$ cat src/rtl/dds_pkg.sv
`default_nettype none
// +----------------------------------------------------------------------+
// | Module      : dds_pkg                                                |
// | Description : Shared types for the DDS generator: waveform-mode      |
// |               encoding used by dds_gen and dds_wave_shaper.          |
// | Ports       : none (package)                                         |
// | Revision    : 1.0 - initial release                                  |
// +----------------------------------------------------------------------+
package dds_pkg;

   typedef enum logic [1:0] {
      MODE_SQUARE = 2'd0,
      MODE_SAW    = 2'd1,
      MODE_TRI    = 2'd2,
      MODE_RSVD   = 2'd3
   } mode_t;

endpackage : dds_pkg
`default_nettype wire

$ cat src/rtl/dds_wave_shaper.sv
`default_nettype none
// +----------------------------------------------------------------------+
// | Module      : dds_wave_shaper                                        |
// | Description : Combinational phase-to-amplitude shaper. Turns a phase |
// |               address into a square, sawtooth or triangle sample.    |
// | Ports       : mode   - waveform select                               |
// |               phase  - PHASE_W-bit phase address                     |
// |               sample - OUT_W-bit amplitude                           |
// | Revision    : 1.0 - initial release                                  |
// +----------------------------------------------------------------------+
module dds_wave_shaper
   import dds_pkg::*;
#(
   parameter int PHASE_W = 11,
   parameter int OUT_W   = 8
) (
   input  mode_t              mode,
   input  logic [PHASE_W-1:0] phase,
   output logic [OUT_W-1:0]   sample
);

   logic             w_msb;
   logic [OUT_W-1:0] w_tri;
   logic             w_unused_phase;

   assign w_msb = phase[PHASE_W-1];
   // Triangle folds the lower half-period: the bits just below the MSB
   // ramp up, and are inverted in the second half to ramp back down.
   assign w_tri = phase[PHASE_W-2 -: OUT_W];
   // Low phase bits are not needed by any waveform at this sample width.
   assign w_unused_phase = ^phase;

   always_comb begin
      sample = '0;
      case (mode)
         MODE_SQUARE: sample = w_msb ? '0 : '1;
         MODE_SAW:    sample = phase[PHASE_W-1 -: OUT_W];
         MODE_TRI:    sample = w_msb ? ~w_tri : w_tri;
         default:     sample = '0;
      endcase
   end

endmodule : dds_wave_shaper
`default_nettype wire

$ cat src/rtl/dds_gen.sv
`default_nettype none
// +----------------------------------------------------------------------+
// | Module      : dds_gen                                                |
// | Description : Direct digital synthesis generator. Phase accumulator  |
// |               with phase offset, waveform shaping and a two-stage    |
// |               registered output pipeline. Configuration is taken via |
// |               valid/ready into shadow registers and applied either   |
// |               on the next cycle or glitch-free at accumulator wrap.  |
// | Ports       : clk, rst         - clock, synchronous active-high reset|
// |               en               - accumulate enable                   |
// |               cfg_valid/ready  - configuration handshake             |
// |               cfg_k/p/mode     - tuning word, phase offset, waveform |
// |               wave_valid       - wave_out holds a new sample         |
// |               wave_out         - shaped sample                       |
// |               sq_out           - phase MSB, aligned with wave_out    |
// |               wrap_pulse       - sample follows an accumulator wrap  |
// | Revision    : 1.0 - initial release                                  |
// +----------------------------------------------------------------------+
module dds_gen
   import dds_pkg::*;
#(
   parameter int ACC_W       = 32,
   parameter int PHASE_W     = 11,
   parameter int OUT_W       = 8,
   parameter int SYNC_UPDATE = 1
) (
   input  logic               clk,
   input  logic               rst,
   input  logic               en,
   input  logic               cfg_valid,
   output logic               cfg_ready,
   input  logic [ACC_W-1:0]   cfg_k,
   input  logic [PHASE_W-1:0] cfg_p,
   input  logic [1:0]         cfg_mode,
   output logic               wave_valid,
   output logic [OUT_W-1:0]   wave_out,
   output logic               sq_out,
   output logic               wrap_pulse
);

   // Accumulator and active configuration
   logic [ACC_W-1:0]   r_acc;
   logic [ACC_W-1:0]   r_k_act;
   logic [PHASE_W-1:0] r_p_act;
   mode_t              r_mode_act;
   // Shadow configuration waiting to be applied
   logic [ACC_W-1:0]   r_k_shd;
   logic [PHASE_W-1:0] r_p_shd;
   mode_t              r_mode_shd;
   logic               r_pending;
   // Marks that the current r_acc value was produced by a wrapping add
   logic               r_wrap;
   // Pipeline stage 1
   logic [PHASE_W-1:0] r_s1_phase;
   mode_t              r_s1_mode;
   logic               r_s1_wrap;
   logic               r_s1_en;

   logic [ACC_W:0]     w_sum;
   logic               w_carry;
   logic               w_accept;
   logic               w_apply;
   logic [PHASE_W-1:0] w_phase;
   logic [OUT_W-1:0]   w_sample;

   assign w_sum    = {1'b0, r_acc} + {1'b0, r_k_act};
   assign w_carry  = en && w_sum[ACC_W];
   assign cfg_ready = !r_pending && !rst;
   assign w_accept = cfg_valid && cfg_ready;
   assign w_phase  = r_acc[ACC_W-1 -: PHASE_W] + r_p_act;

   generate
      if (SYNC_UPDATE != 0) begin : g_sync_apply
         // Swap only at a period boundary. A stopped or zero-step
         // accumulator never wraps, so those cases apply immediately.
         assign w_apply = r_pending && (w_carry || !en || (r_k_act == '0));
      end else begin : g_next_apply
         assign w_apply = r_pending;
      end
   endgenerate

   // Configuration handshake and apply. Accept and apply are mutually
   // exclusive because cfg_ready is low whenever a config is pending.
   always_ff @(posedge clk) begin
      if (rst) begin
         r_k_shd    <= '0;
         r_p_shd    <= '0;
         r_mode_shd <= MODE_SQUARE;
         r_pending  <= 1'b0;
         r_k_act    <= '0;
         r_p_act    <= '0;
         r_mode_act <= MODE_SQUARE;
      end else if (w_accept) begin
         r_k_shd    <= cfg_k;
         r_p_shd    <= cfg_p;
         r_mode_shd <= mode_t'(cfg_mode);
         r_pending  <= 1'b1;
      end else if (w_apply) begin
         r_k_act    <= r_k_shd;
         r_p_act    <= r_p_shd;
         r_mode_act <= r_mode_shd;
         r_pending  <= 1'b0;
      end
   end

   // Phase accumulator. The wrap flag travels with the value it describes.
   always_ff @(posedge clk) begin
      if (rst) begin
         r_acc  <= '0;
         r_wrap <= 1'b0;
      end else begin
         if (en) begin
            r_acc <= w_sum[ACC_W-1:0];
         end
         r_wrap <= w_carry;
      end
   end

   // Stage 1: phase address and its qualifiers. Advances even when en is
   // low so the last sample repeats with wave_valid deasserted.
   always_ff @(posedge clk) begin
      if (rst) begin
         r_s1_phase <= '0;
         r_s1_mode  <= MODE_SQUARE;
         r_s1_wrap  <= 1'b0;
         r_s1_en    <= 1'b0;
      end else begin
         r_s1_phase <= w_phase;
         r_s1_mode  <= r_mode_act;
         r_s1_wrap  <= r_wrap;
         r_s1_en    <= en;
      end
   end

   dds_wave_shaper #(
      .PHASE_W (PHASE_W),
      .OUT_W   (OUT_W)
   ) u_shaper (
      .mode   (r_s1_mode),
      .phase  (r_s1_phase),
      .sample (w_sample)
   );

   // Stage 2: registered outputs
   always_ff @(posedge clk) begin
      if (rst) begin
         wave_out   <= '0;
         sq_out     <= 1'b0;
         wrap_pulse <= 1'b0;
         wave_valid <= 1'b0;
      end else begin
         wave_out   <= w_sample;
         sq_out     <= r_s1_phase[PHASE_W-1];
         wrap_pulse <= r_s1_wrap;
         wave_valid <= r_s1_en;
      end
   end

endmodule : dds_gen
`default_nettype wire

$ cat config.mk
export PLATFORM = ihp-sg13g2
export DESIGN_NAME = dds_gen
export DESIGN_NICKNAME = d
export VERILOG_FILES = /design/src/rtl/dds_pkg.sv /design/src/rtl/dds_wave_shaper.sv /design/src/rtl/dds_gen.sv
export SDC_FILE = /design/constraint.sdc
export NUM_CORES = 1
export LEC_CHECK = 0
export BUFFER_PORTS_ARGS = -buffer_cell sg13g2_buf_1
export CAP_MARGIN = 15
export CORE_ASPECT_RATIO = 0.9
export CORE_MARGIN = 24
export CORE_UTILIZATION = 32
export DETAILED_ROUTE_END_ITERATION = 16
export HOLD_SLACK_MARGIN = 0.02
export MAX_ROUTING_LAYER = Metal4
export SLEW_MARGIN = 0
export SYNTH_ARGS = -nofsm -noshare
export SYNTH_HDL_FRONTEND = slang
export SYNTH_SLANG_ARGS = --single-unit
$ cat constraint.sdc
create_clock -name clk -period 2.1 [get_ports clk]
set_clock_uncertainty 0.05 [all_clocks]
set_input_delay 0.42 -clock clk [delete_from_list [all_inputs] [get_ports clk]]
set_output_delay 0.42 -clock clk [all_outputs]
set_load 0.03 [all_outputs]
# Yosys cells after proc, flatten, opt, wreduce, memory -nomap -nowiden
# Cells that the tools add are included.
dict set report totals {
  register_bits 150
  latchBits 0
  ram_bits 0
  rom_bits 0
  out_inout_bits 12
  word_cells 41
  mem_count 0
}
dict set report classes {
  n_addsub 2
  mul 0
  n_div 0
  order_cmp 0
  n_eq_ne 2
  n_shift 0
  n_mux 5
  bitwise_logic 2
  n_reduce_logical 13
}
# op n
set ops {}
lappend ops {{32-bit by 32-bit adder with 33-bit output} 1}
lappend ops {{32-bit logical NOT} 1}
lappend ops {{8-bit case mux with 3 select lines} 1}
lappend ops {{8-bit 2-to-1 mux} 2}
lappend ops {{11-bit adder} 1}
lappend ops {{8-bit inverter} 1}
lappend ops {{1-bit logical AND} 4}
lappend ops {{1-bit logical NOT} 3}
lappend ops {{2-bit by 1-bit == test with 1-bit output (second input constant)} 1}
lappend ops {{2-bit == test (second input constant)} 1}
lappend ops {{2-bit logical NOT} 1}
lappend ops {{1-bit logical OR} 2}
lappend ops {{1-bit 2-to-1 mux} 2}
lappend ops {{2-bit AND reduction} 1}
lappend ops {{2-bit nonzero test} 1}
lappend ops {{1-bit inverter} 1}

# Longest topological paths before layout
# Gate-level depths: netlist of the first run.
dict set report logic_depth {
  word_depth 7
  mapped_depth 15
  mapped_depth_nobuf 9
}

# Cells and area by module
# A second synthesis of the first run with hierarchy kept.
dict set report hier_totals {
  cells_unflattened 1065
  hier_area_um2 16717.4
}
# module n_inst cells_each area_each_um2 seq_area_each_um2
set by_module_without_submodules {}
lappend by_module_without_submodules {dds_gen 1 1037 16363.6 7348.3}
lappend by_module_without_submodules {dds_wave_shaper 1 28 353.8 0.0}

# Worst setup path after synthesis of the first run
# OpenSTA, ideal clock, no wires.
dict set report synth_timing {
  kind {register to register}
  from {reg r_k_act[18]}
  to {reg r_k_act[0]}
  setup_time_ps 122
  arrival_time_ps 1808
  t_required_ps 1928
  path_slack_ps 121
  stages_incl_launch_ff 14
  path_buffers 4
  period_less_slack_ps 1979
  path_cell_list {dfrbpq_1 > buf_16 > xnor2_1 > or4_1 > nor4_2 > and2_1 > a221oi_1 > buf_4 > a21oi_2 > nor2_2 > a221oi_1 > buf_8 > buf_16 > mux2_1}
}
dict set report synth_via {
  elab_chain_len 6
  elab_cells_between_ends 7
  cone_classes {1 x add/sub; 6 x reduce/logical}
}
# element line
set synth_rtl {}
lappend synth_rtl {{start: declaration} dds_gen.sv:43} ;# logic [ACC_W-1:0] r_k_act;
lappend synth_rtl {{start signal: assignment} dds_gen.sv:99} ;# r_k_act <= r_k_shd;
lappend synth_rtl {{32-bit by 32-bit adder with 33-bit output} dds_gen.sv:66} ;# assign w_sum = {1'b0, r_acc} + {1'b0, r_k_act};
lappend synth_rtl {{1-bit logical AND} dds_gen.sv:67} ;# assign w_carry = en && w_sum[ACC_W];
lappend synth_rtl {{1-bit logical OR} dds_gen.sv:76} ;# assign w_apply = r_pending && (w_carry || !en || (r_k_act == '0));
lappend synth_rtl {{1-bit logical OR *} dds_gen.sv:76}
lappend synth_rtl {{1-bit logical AND *} dds_gen.sv:76}
lappend synth_rtl {{2-bit AND reduction (no line) *} -}
# Every way passes the cells marked *; elsewhere a longest branch is shown, timed or not.
# A chain may end at the register's enable or synchronous reset.

# Worst setup path after layout of the first run
dict set report layout_timing {
  from {reg r_acc[18]}
  to {reg r_k_act[15]}
}
dict set report layout_via {
  elab_chain_len 6
}
# element line
set layout_rtl {}
lappend layout_rtl {{start: declaration} dds_gen.sv:42} ;# logic [ACC_W-1:0] r_acc;
lappend layout_rtl {{start signal: assignment} dds_gen.sv:113} ;# r_acc <= w_sum[ACC_W-1:0];
lappend layout_rtl {{32-bit by 32-bit adder with 33-bit output} dds_gen.sv:66}
lappend layout_rtl {{1-bit logical AND} dds_gen.sv:67}
lappend layout_rtl {{1-bit logical OR (2 in a row)} dds_gen.sv:76}
lappend layout_rtl {{1-bit logical AND} dds_gen.sv:76}
lappend layout_rtl {{2-bit AND reduction (no line)} -}
# No other way between the ends.

==> results of run 1 <==
## flip-flops by register name (all words and copies together) (netlist names)
name and count:
r_p_act 11, r_s1_wrap 1, r_mode_shd 2, r_k_shd 32
r_pending 1, wrap_pulse 1, r_wrap 1, r_k_act 32
r_s1_phase 9, r_acc 32, r_s1_mode 2, wave_out 8
r_mode_act 2, sq_out 1, r_p_shd 11, wave_valid 1
r_s1_en 1
## logic make-up (layout without fill, tap and decap cells)
group	Yosys count	in the layout
simple gates	445	445
compound gates	148	148
flops	148	148
mux	102	102
buf+inv	128	280
other cells	1	148
xor+xnor	69	69
## final cells by class
cell class / count / area (sq um) / area share, %
clock buffer: 49 / 1504 / 7.527
inverter: 24 / 130.6 / 0.6537
sequential: 148 / 7254 / 36.30
multi-input combinational: 764 / 8404 / 42.06
clock inverter: 12 / 65.32 / 0.3269
timing repair buffer: 195 / 1551 / 7.763
tie: 148 / 1074 / 5.375
## final timing paths
check                              start                          to  slack (ns)  cells after the start
setup / recovery  r_acc[18]$_SDFFE_PP0P_    r_k_act[15]$_SDFFE_PP0P_        0.05                     12
hold / removal               cfg_mode[1]  r_mode_shd[1]$_SDFFE_PP0P_        0.18                      2
setup reg to reg  r_acc[18]$_SDFFE_PP0P_    r_k_act[15]$_SDFFE_PP0P_        0.05                     12
hold reg to reg     r_s1_wrap$_SDFF_PP0_       wrap_pulse$_SDFF_PP0_        0.20                      1
## power breakdown
group          switching, mW  total (mW)  internal [mW]
Sequential            0.0793        4.18           4.10
Combinational          0.482        1.02          0.539
Clock                   1.01        3.29           2.27
Total                   1.57        8.49           6.91
## critical path: stages, from the launching register on
cell      delay, ns
dfrbpq_1       0.18
xnor2_1        0.11
or4_1          0.27
nor4_2         0.16
buf_2          0.14
nand2_2        0.06
o21ai_1        0.14
nor4_2         0.07
or2_1          0.12
a221oi_1       0.18
buf_2          0.17
buf_8          0.10
mux2_1         0.16
## timing repair
action	CTS	global route
endpoints found under the setup margin	36	53
setup buffers	2	11
gates resized for setup	0	14
pin swaps	2	14
## cells in the final DEF (no fill, tap or decap), types with 24 or more instances in the layout
cell type  count
a21oi_1       43
a221oi_1      24
and2_1        26
buf_1        174
buf_8         39
dfrbpq_1     146
inv_1         36
mux2_1       102
nand2_1       64
nand2b_1      25
nand3_1       31
nor2_1        89
nor2b_1       97
o21ai_1       52
or2_1         32
tiehi        148
xnor2_1       39
xor2_1        30
## through the flow
step,worst slack [ns],hold slack (ns),setup TNS (ns),power [mW]
floorplan,0.1206,0.1964,0,5.060
global placement,0.03625,0.2006,0,5.186
detailed placement,-0.01967,0.1998,-0.2438,5.201
CTS,0.006019,0.1370,0,8.514
global route,-0.08219,0.1460,-2.804,8.797
finish,0.05048,0.1848,0,8.486
## metal layers
layer	global-route usage, %	vias up	part of all wire (%)	routed length, um
Metal1	-	4097	-	-
Metal2	12.61	3205	51	16120
Metal3	9.099	151	46	14510
Metal4	0.03831	0	2.3	716
Metal5	-	-	0	0
==> flow_summary.ini, run 1 <==
[placement]
place_area_sq_um = 18250
dp_hpwl_um = 24610
place_congestion = 0.5994
io_buffer_count = 60
placed_cells = 1266

[power_and_ir_drop]
ir_drop_mv = 6.519
power_leakage_nw = 2113
p_per_area_nw_per_um2 = 424.6

[timing]
setup_viol = 0
max_slew_margin_pct = 87.26
slew_violations = 0
finalCritPeriodShare_pct = 97.60
worst_slew_pin_slew_ns = 0.3193
finalHoldViolCount = 0
fin_crit_ns = 2.050
fmax_mhz = 487.9
fanout_violations = 1
rsz0062_at_grt = yes

[route]
firstDrtPassIters = 5
post_drt_wl_per_cell_um = 23.40
routed_wirelength_um = 31350
routed-via-count = 7453
drt-initial-drc-count = 258
vias_per_cell = 5.562
antenna_left = 0
drc = 0

[floorplan]
chipHeight_um = 266.6
tap_cells = 0
fp-row-count = 57
core_area_sq_um = 52330
die_w_um = 290.9
io_pins = 61
start_util_pct = 32.48
fp.dieArea_sq_um = 77570

[yosys]
synth_commonest_cells = dfrbpq_1, mux2_1, nor2b_1
synthCells = 1041
avgSynthCellArea_sq_um = 16.33
ys_seq_elements = 148
synth_top_area_cell = dfrbpq_1
synthMostInstantiatedCell = dfrbpq_1
yosys_warnings = 1
synth_cell_types = 36
synth_top_area_share_pct = 42.66
synth-main-ff-cell = dfrbpq_1
synthSimpleGateAreaFrac_pct = 23.36
synth_top_cells_by_area = dfrbpq_1, mux2_1, nor2b_1
synth-compound-area-share_pct = 9.125
seq_area_frac_synth_pct = 42.66
muxShareOfSynthArea_pct = 10.89
synth_comb_area_leader = simple AND/OR/NAND/NOR gates
synthXorXnorAreaFrac_pct = 5.893
syn_area_sq_um = 17000

[global_routing]
grt_max_degree = 17
grt_pass1_vias = 7761
grt_overflow_total = 0
antenna_found_initial = 0
grt_pass1_wl_um = 49980
grtUsageTotal_pct = 7.396

[cts]
cts_max_level = 5
cts.reportedPaths.clkPinSlew_ns = 0.03
clock-sinks = 148
clockBufferDepth = 3
cts_tree = built
hold_buffers = 0
root_buffer = buf_8
cts_buffers = 49
clock_latency_ns = 0.37

[cells_and_area]
finish.utilization_pct = 38.19
finalNonFillerCells = 1340
final_area_sq_um = 19980
fillerInstances = 3339
fin_nets = 1379
drive_gt1_share_pct = 6.194
antenna_cells = 0
area_growth_pct = 17.58

[outcome]
violations = fanout limit
run_status = finished with violations

[worst_setup_path]
critPathCaptureType = flip-flop
worstPathMaxFanout = 6
required_ns = 2.30
cp.arrival_ns = 2.25
crit_path_start_kind = flip-flop
path_class = flip-flop to flip-flop

[job]
maxCapViolCount = 0

[min_path]
hold_path_class = input pin to flip-flop
Note: power is estimated with default switching activity, not from simulation.
==> run 2: changes to the inputs <==
SETUP_SLACK_MARGIN = 0.2   (was not set)
==> run 2 against run 1 <==
The flow still finishes with violations (fanout limit); sequential cell count unchanged; cell area up 4.4%; core utilization is 1.7 points higher; sequential power barely moved; clock power barely moved; register-to-register slack about the same; critical endpoint is now r_k_act[28]$_SDFFE_PP0P_; largest cell class unchanged; highest routed layer unchanged.
==> flow_summary.ini, run 2 (synthesis gave the netlist of run 1 again) <==
[outcome]
run_status = finished with violations
violations = fanout limit

[cells_and_area]
finish.utilization_pct = 39.86
fin_nets = 1451
area_growth_pct = 22.73
drive_gt1_share_pct = 8.924
antenna_cells = 0
largestRegisters = r_acc x32, r_k_act x32, r_k_shd x32
final_common_cell = buf_1
final_cell_mix = buf_1, tiehi, dfrbpq_1

[route]
vias_per_cell = 5.564
antenna_left = 0
drt-metal2-wl_um = 17190
firstDrtPassIters = 4
wl_metal4_um = 1120
routed_wirelength_um = 32990
routed-via-count = 7856
route.metal3.wl_um = 14680
drt-initial-drc-count = 376
post_drt_wl_per_cell_um = 23.37
drc = 0

[global_routing]
grt_max_degree = 17
grtUsageTotal_pct = 7.628
antenna_found_initial = 0
grt_pass1_vias = 7958
grt_overflow_total = 0
grt_pass1_wl_um = 51010

[floorplan]
core_area_sq_um = 52330
io_pins = 61
fp.dieArea_sq_um = 77570
start_util_pct = 32.48
chipHeight_um = 266.6
fp-row-count = 57
tap_cells = 0
die_w_um = 290.9

[worst_setup_path]
reg2reg_depth = 13
reg2reg_from = r_acc[18]$_SDFFE_PP0P_
reg2reg_setup_slack_ns = 0.06
rr_endpoint = r_k_act[28]$_SDFFE_PP0P_
required_ns = 2.30
cp.arrival_ns = 2.25
crit_path_start_kind = flip-flop
path_class = flip-flop to flip-flop
worstPathMaxFanout = 8
critPathCaptureType = flip-flop

[placement]
pre_cts_slack_ns = -0.05302
io_buffer_count = 60
dp_hpwl_um = 24810
place_congestion = 0.5966

[cts]
clock-sinks = 148
cts.reportedPaths.clkPinSlew_ns = 0.03
clock_latency_ns = 0.38
cts_buffers = 49
root_buffer = buf_8
cts_max_level = 5
hold_buffers = 0
cts_tree = built
clockBufferDepth = 3

[power_and_ir_drop]
ir_drop_mv = 4.508
power_leakage_nw = 2078
p_per_area_nw_per_um2 = 413.2

[min_path]
hold_end = r_p_shd[7]$_SDFFE_PP0P_
hold_depth = 2
min_from = cfg_p[7]
hold_path_class = input pin to flip-flop

[timing]
finalHoldViolCount = 0
finalCritPeriodShare_pct = 97.34
max_slew_margin_pct = 88.32
worst_slack_ns = 0.05584
rsz0062_at_grt = yes
setup_viol = 0
slew_violations = 0
fmax_mhz = 489.2
final.setup.tns_ns = 0
fanout_violations = 1
fin_crit_ns = 2.044
worst_slew_pin_slew_ns = 0.2930

[job]
maxCapViolCount = 0
## run 2: per-layer routing
layer | global-route usage, % | vias to the layer above | share of wire (%)
Metal1 | - | 4242 | -
Metal5 | - | - | 0
Metal3 | 9.125 | 175 | 45
Metal2 | 13.32 | 3439 | 52
Metal4 | 0.04925 | 0 | 3.4
## run 2: worst max-delay path: stages, from the launching register on
cell and delay [ns]:
dfrbpq_2 0.18, xnor2_1 0.11, or4_1 0.29, nor4_2 0.16, buf_2 0.14, nand2_2 0.05, o21ai_1 0.14, nor4_2 0.08
or2_1 0.12, a221oi_1 0.13, buf_2 0.14, buf_8 0.11, buf_16 0.08, mux2_1 0.15
## run 2: layout make-up
class | count | area (sq um)
flip-flops and latches | 148 | 7278
clock inverters | 12 | 65.32
clock buffers | 49 | 1504
multi-input cells | 764 | 8491
fillers | 3278 | 31470
inverters | 24 | 130.6
tie cells | 148 | 1074
repair buffers | 267 | 2315
## run 2: where the power goes
group	internal (mW)	switching [mW]	total, mW
sequential	4.10	0.0812	4.18
clock	2.27	1.02	3.30
combinational	0.629	0.512	1.14
total	7.00	1.61	8.62
## run 2: stage by stage
step | instance area, sq um | hold WS (ns) | total power, mW | cells
4_1_cts | 20340 | 0.1311 | 8.620 | 1368
6_report | 20860 | 0.1821 | 8.619 | 1412
2_1_floorplan | 18080 | 0.1964 | 5.063 | 1188
5_1_grt | 20860 | 0.1319 | 8.919 | 1412
3_5_place_dp | 18350 | 0.2007 | 5.192 | 1280
3_3_place_gp | 18350 | 0.2001 | 5.176 | 1280
## run 2: repair_timing
item,4_1_cts,5_1_grt
setup endpoints to repair,53,67
setup buffers,27,44
hold endpoints to repair,0,0
pin swaps,23,58
gates resized for setup,28,42
## run 2: worst max-delay path by stage
stage	end	startpoint	depth (start not counted)	slack [ns]
detailed placement	r_p_act[5]$_SDFFE_PP0P_	r_k_act[21]$_SDFFE_PP0P_	11	-0.05
global placement	r_p_act[2]$_SDFFE_PP0P_	r_k_act[21]$_SDFFE_PP0P_	11	-0.06
finish	r_k_act[28]$_SDFFE_PP0P_	r_acc[18]$_SDFFE_PP0P_	13	0.06
CTS	r_k_act[24]$_SDFFE_PP0P_	r_k_act[21]$_SDFFE_PP0P_	13	0.07
global route	r_k_act[17]$_SDFFE_PP0P_	r_k_act[16]$_SDFFE_PP0P_	13	-0.1
floorplan	r_k_act[0]$_SDFFE_PP0P_	r_acc[25]$_SDFFE_PP0P_	13	0.18
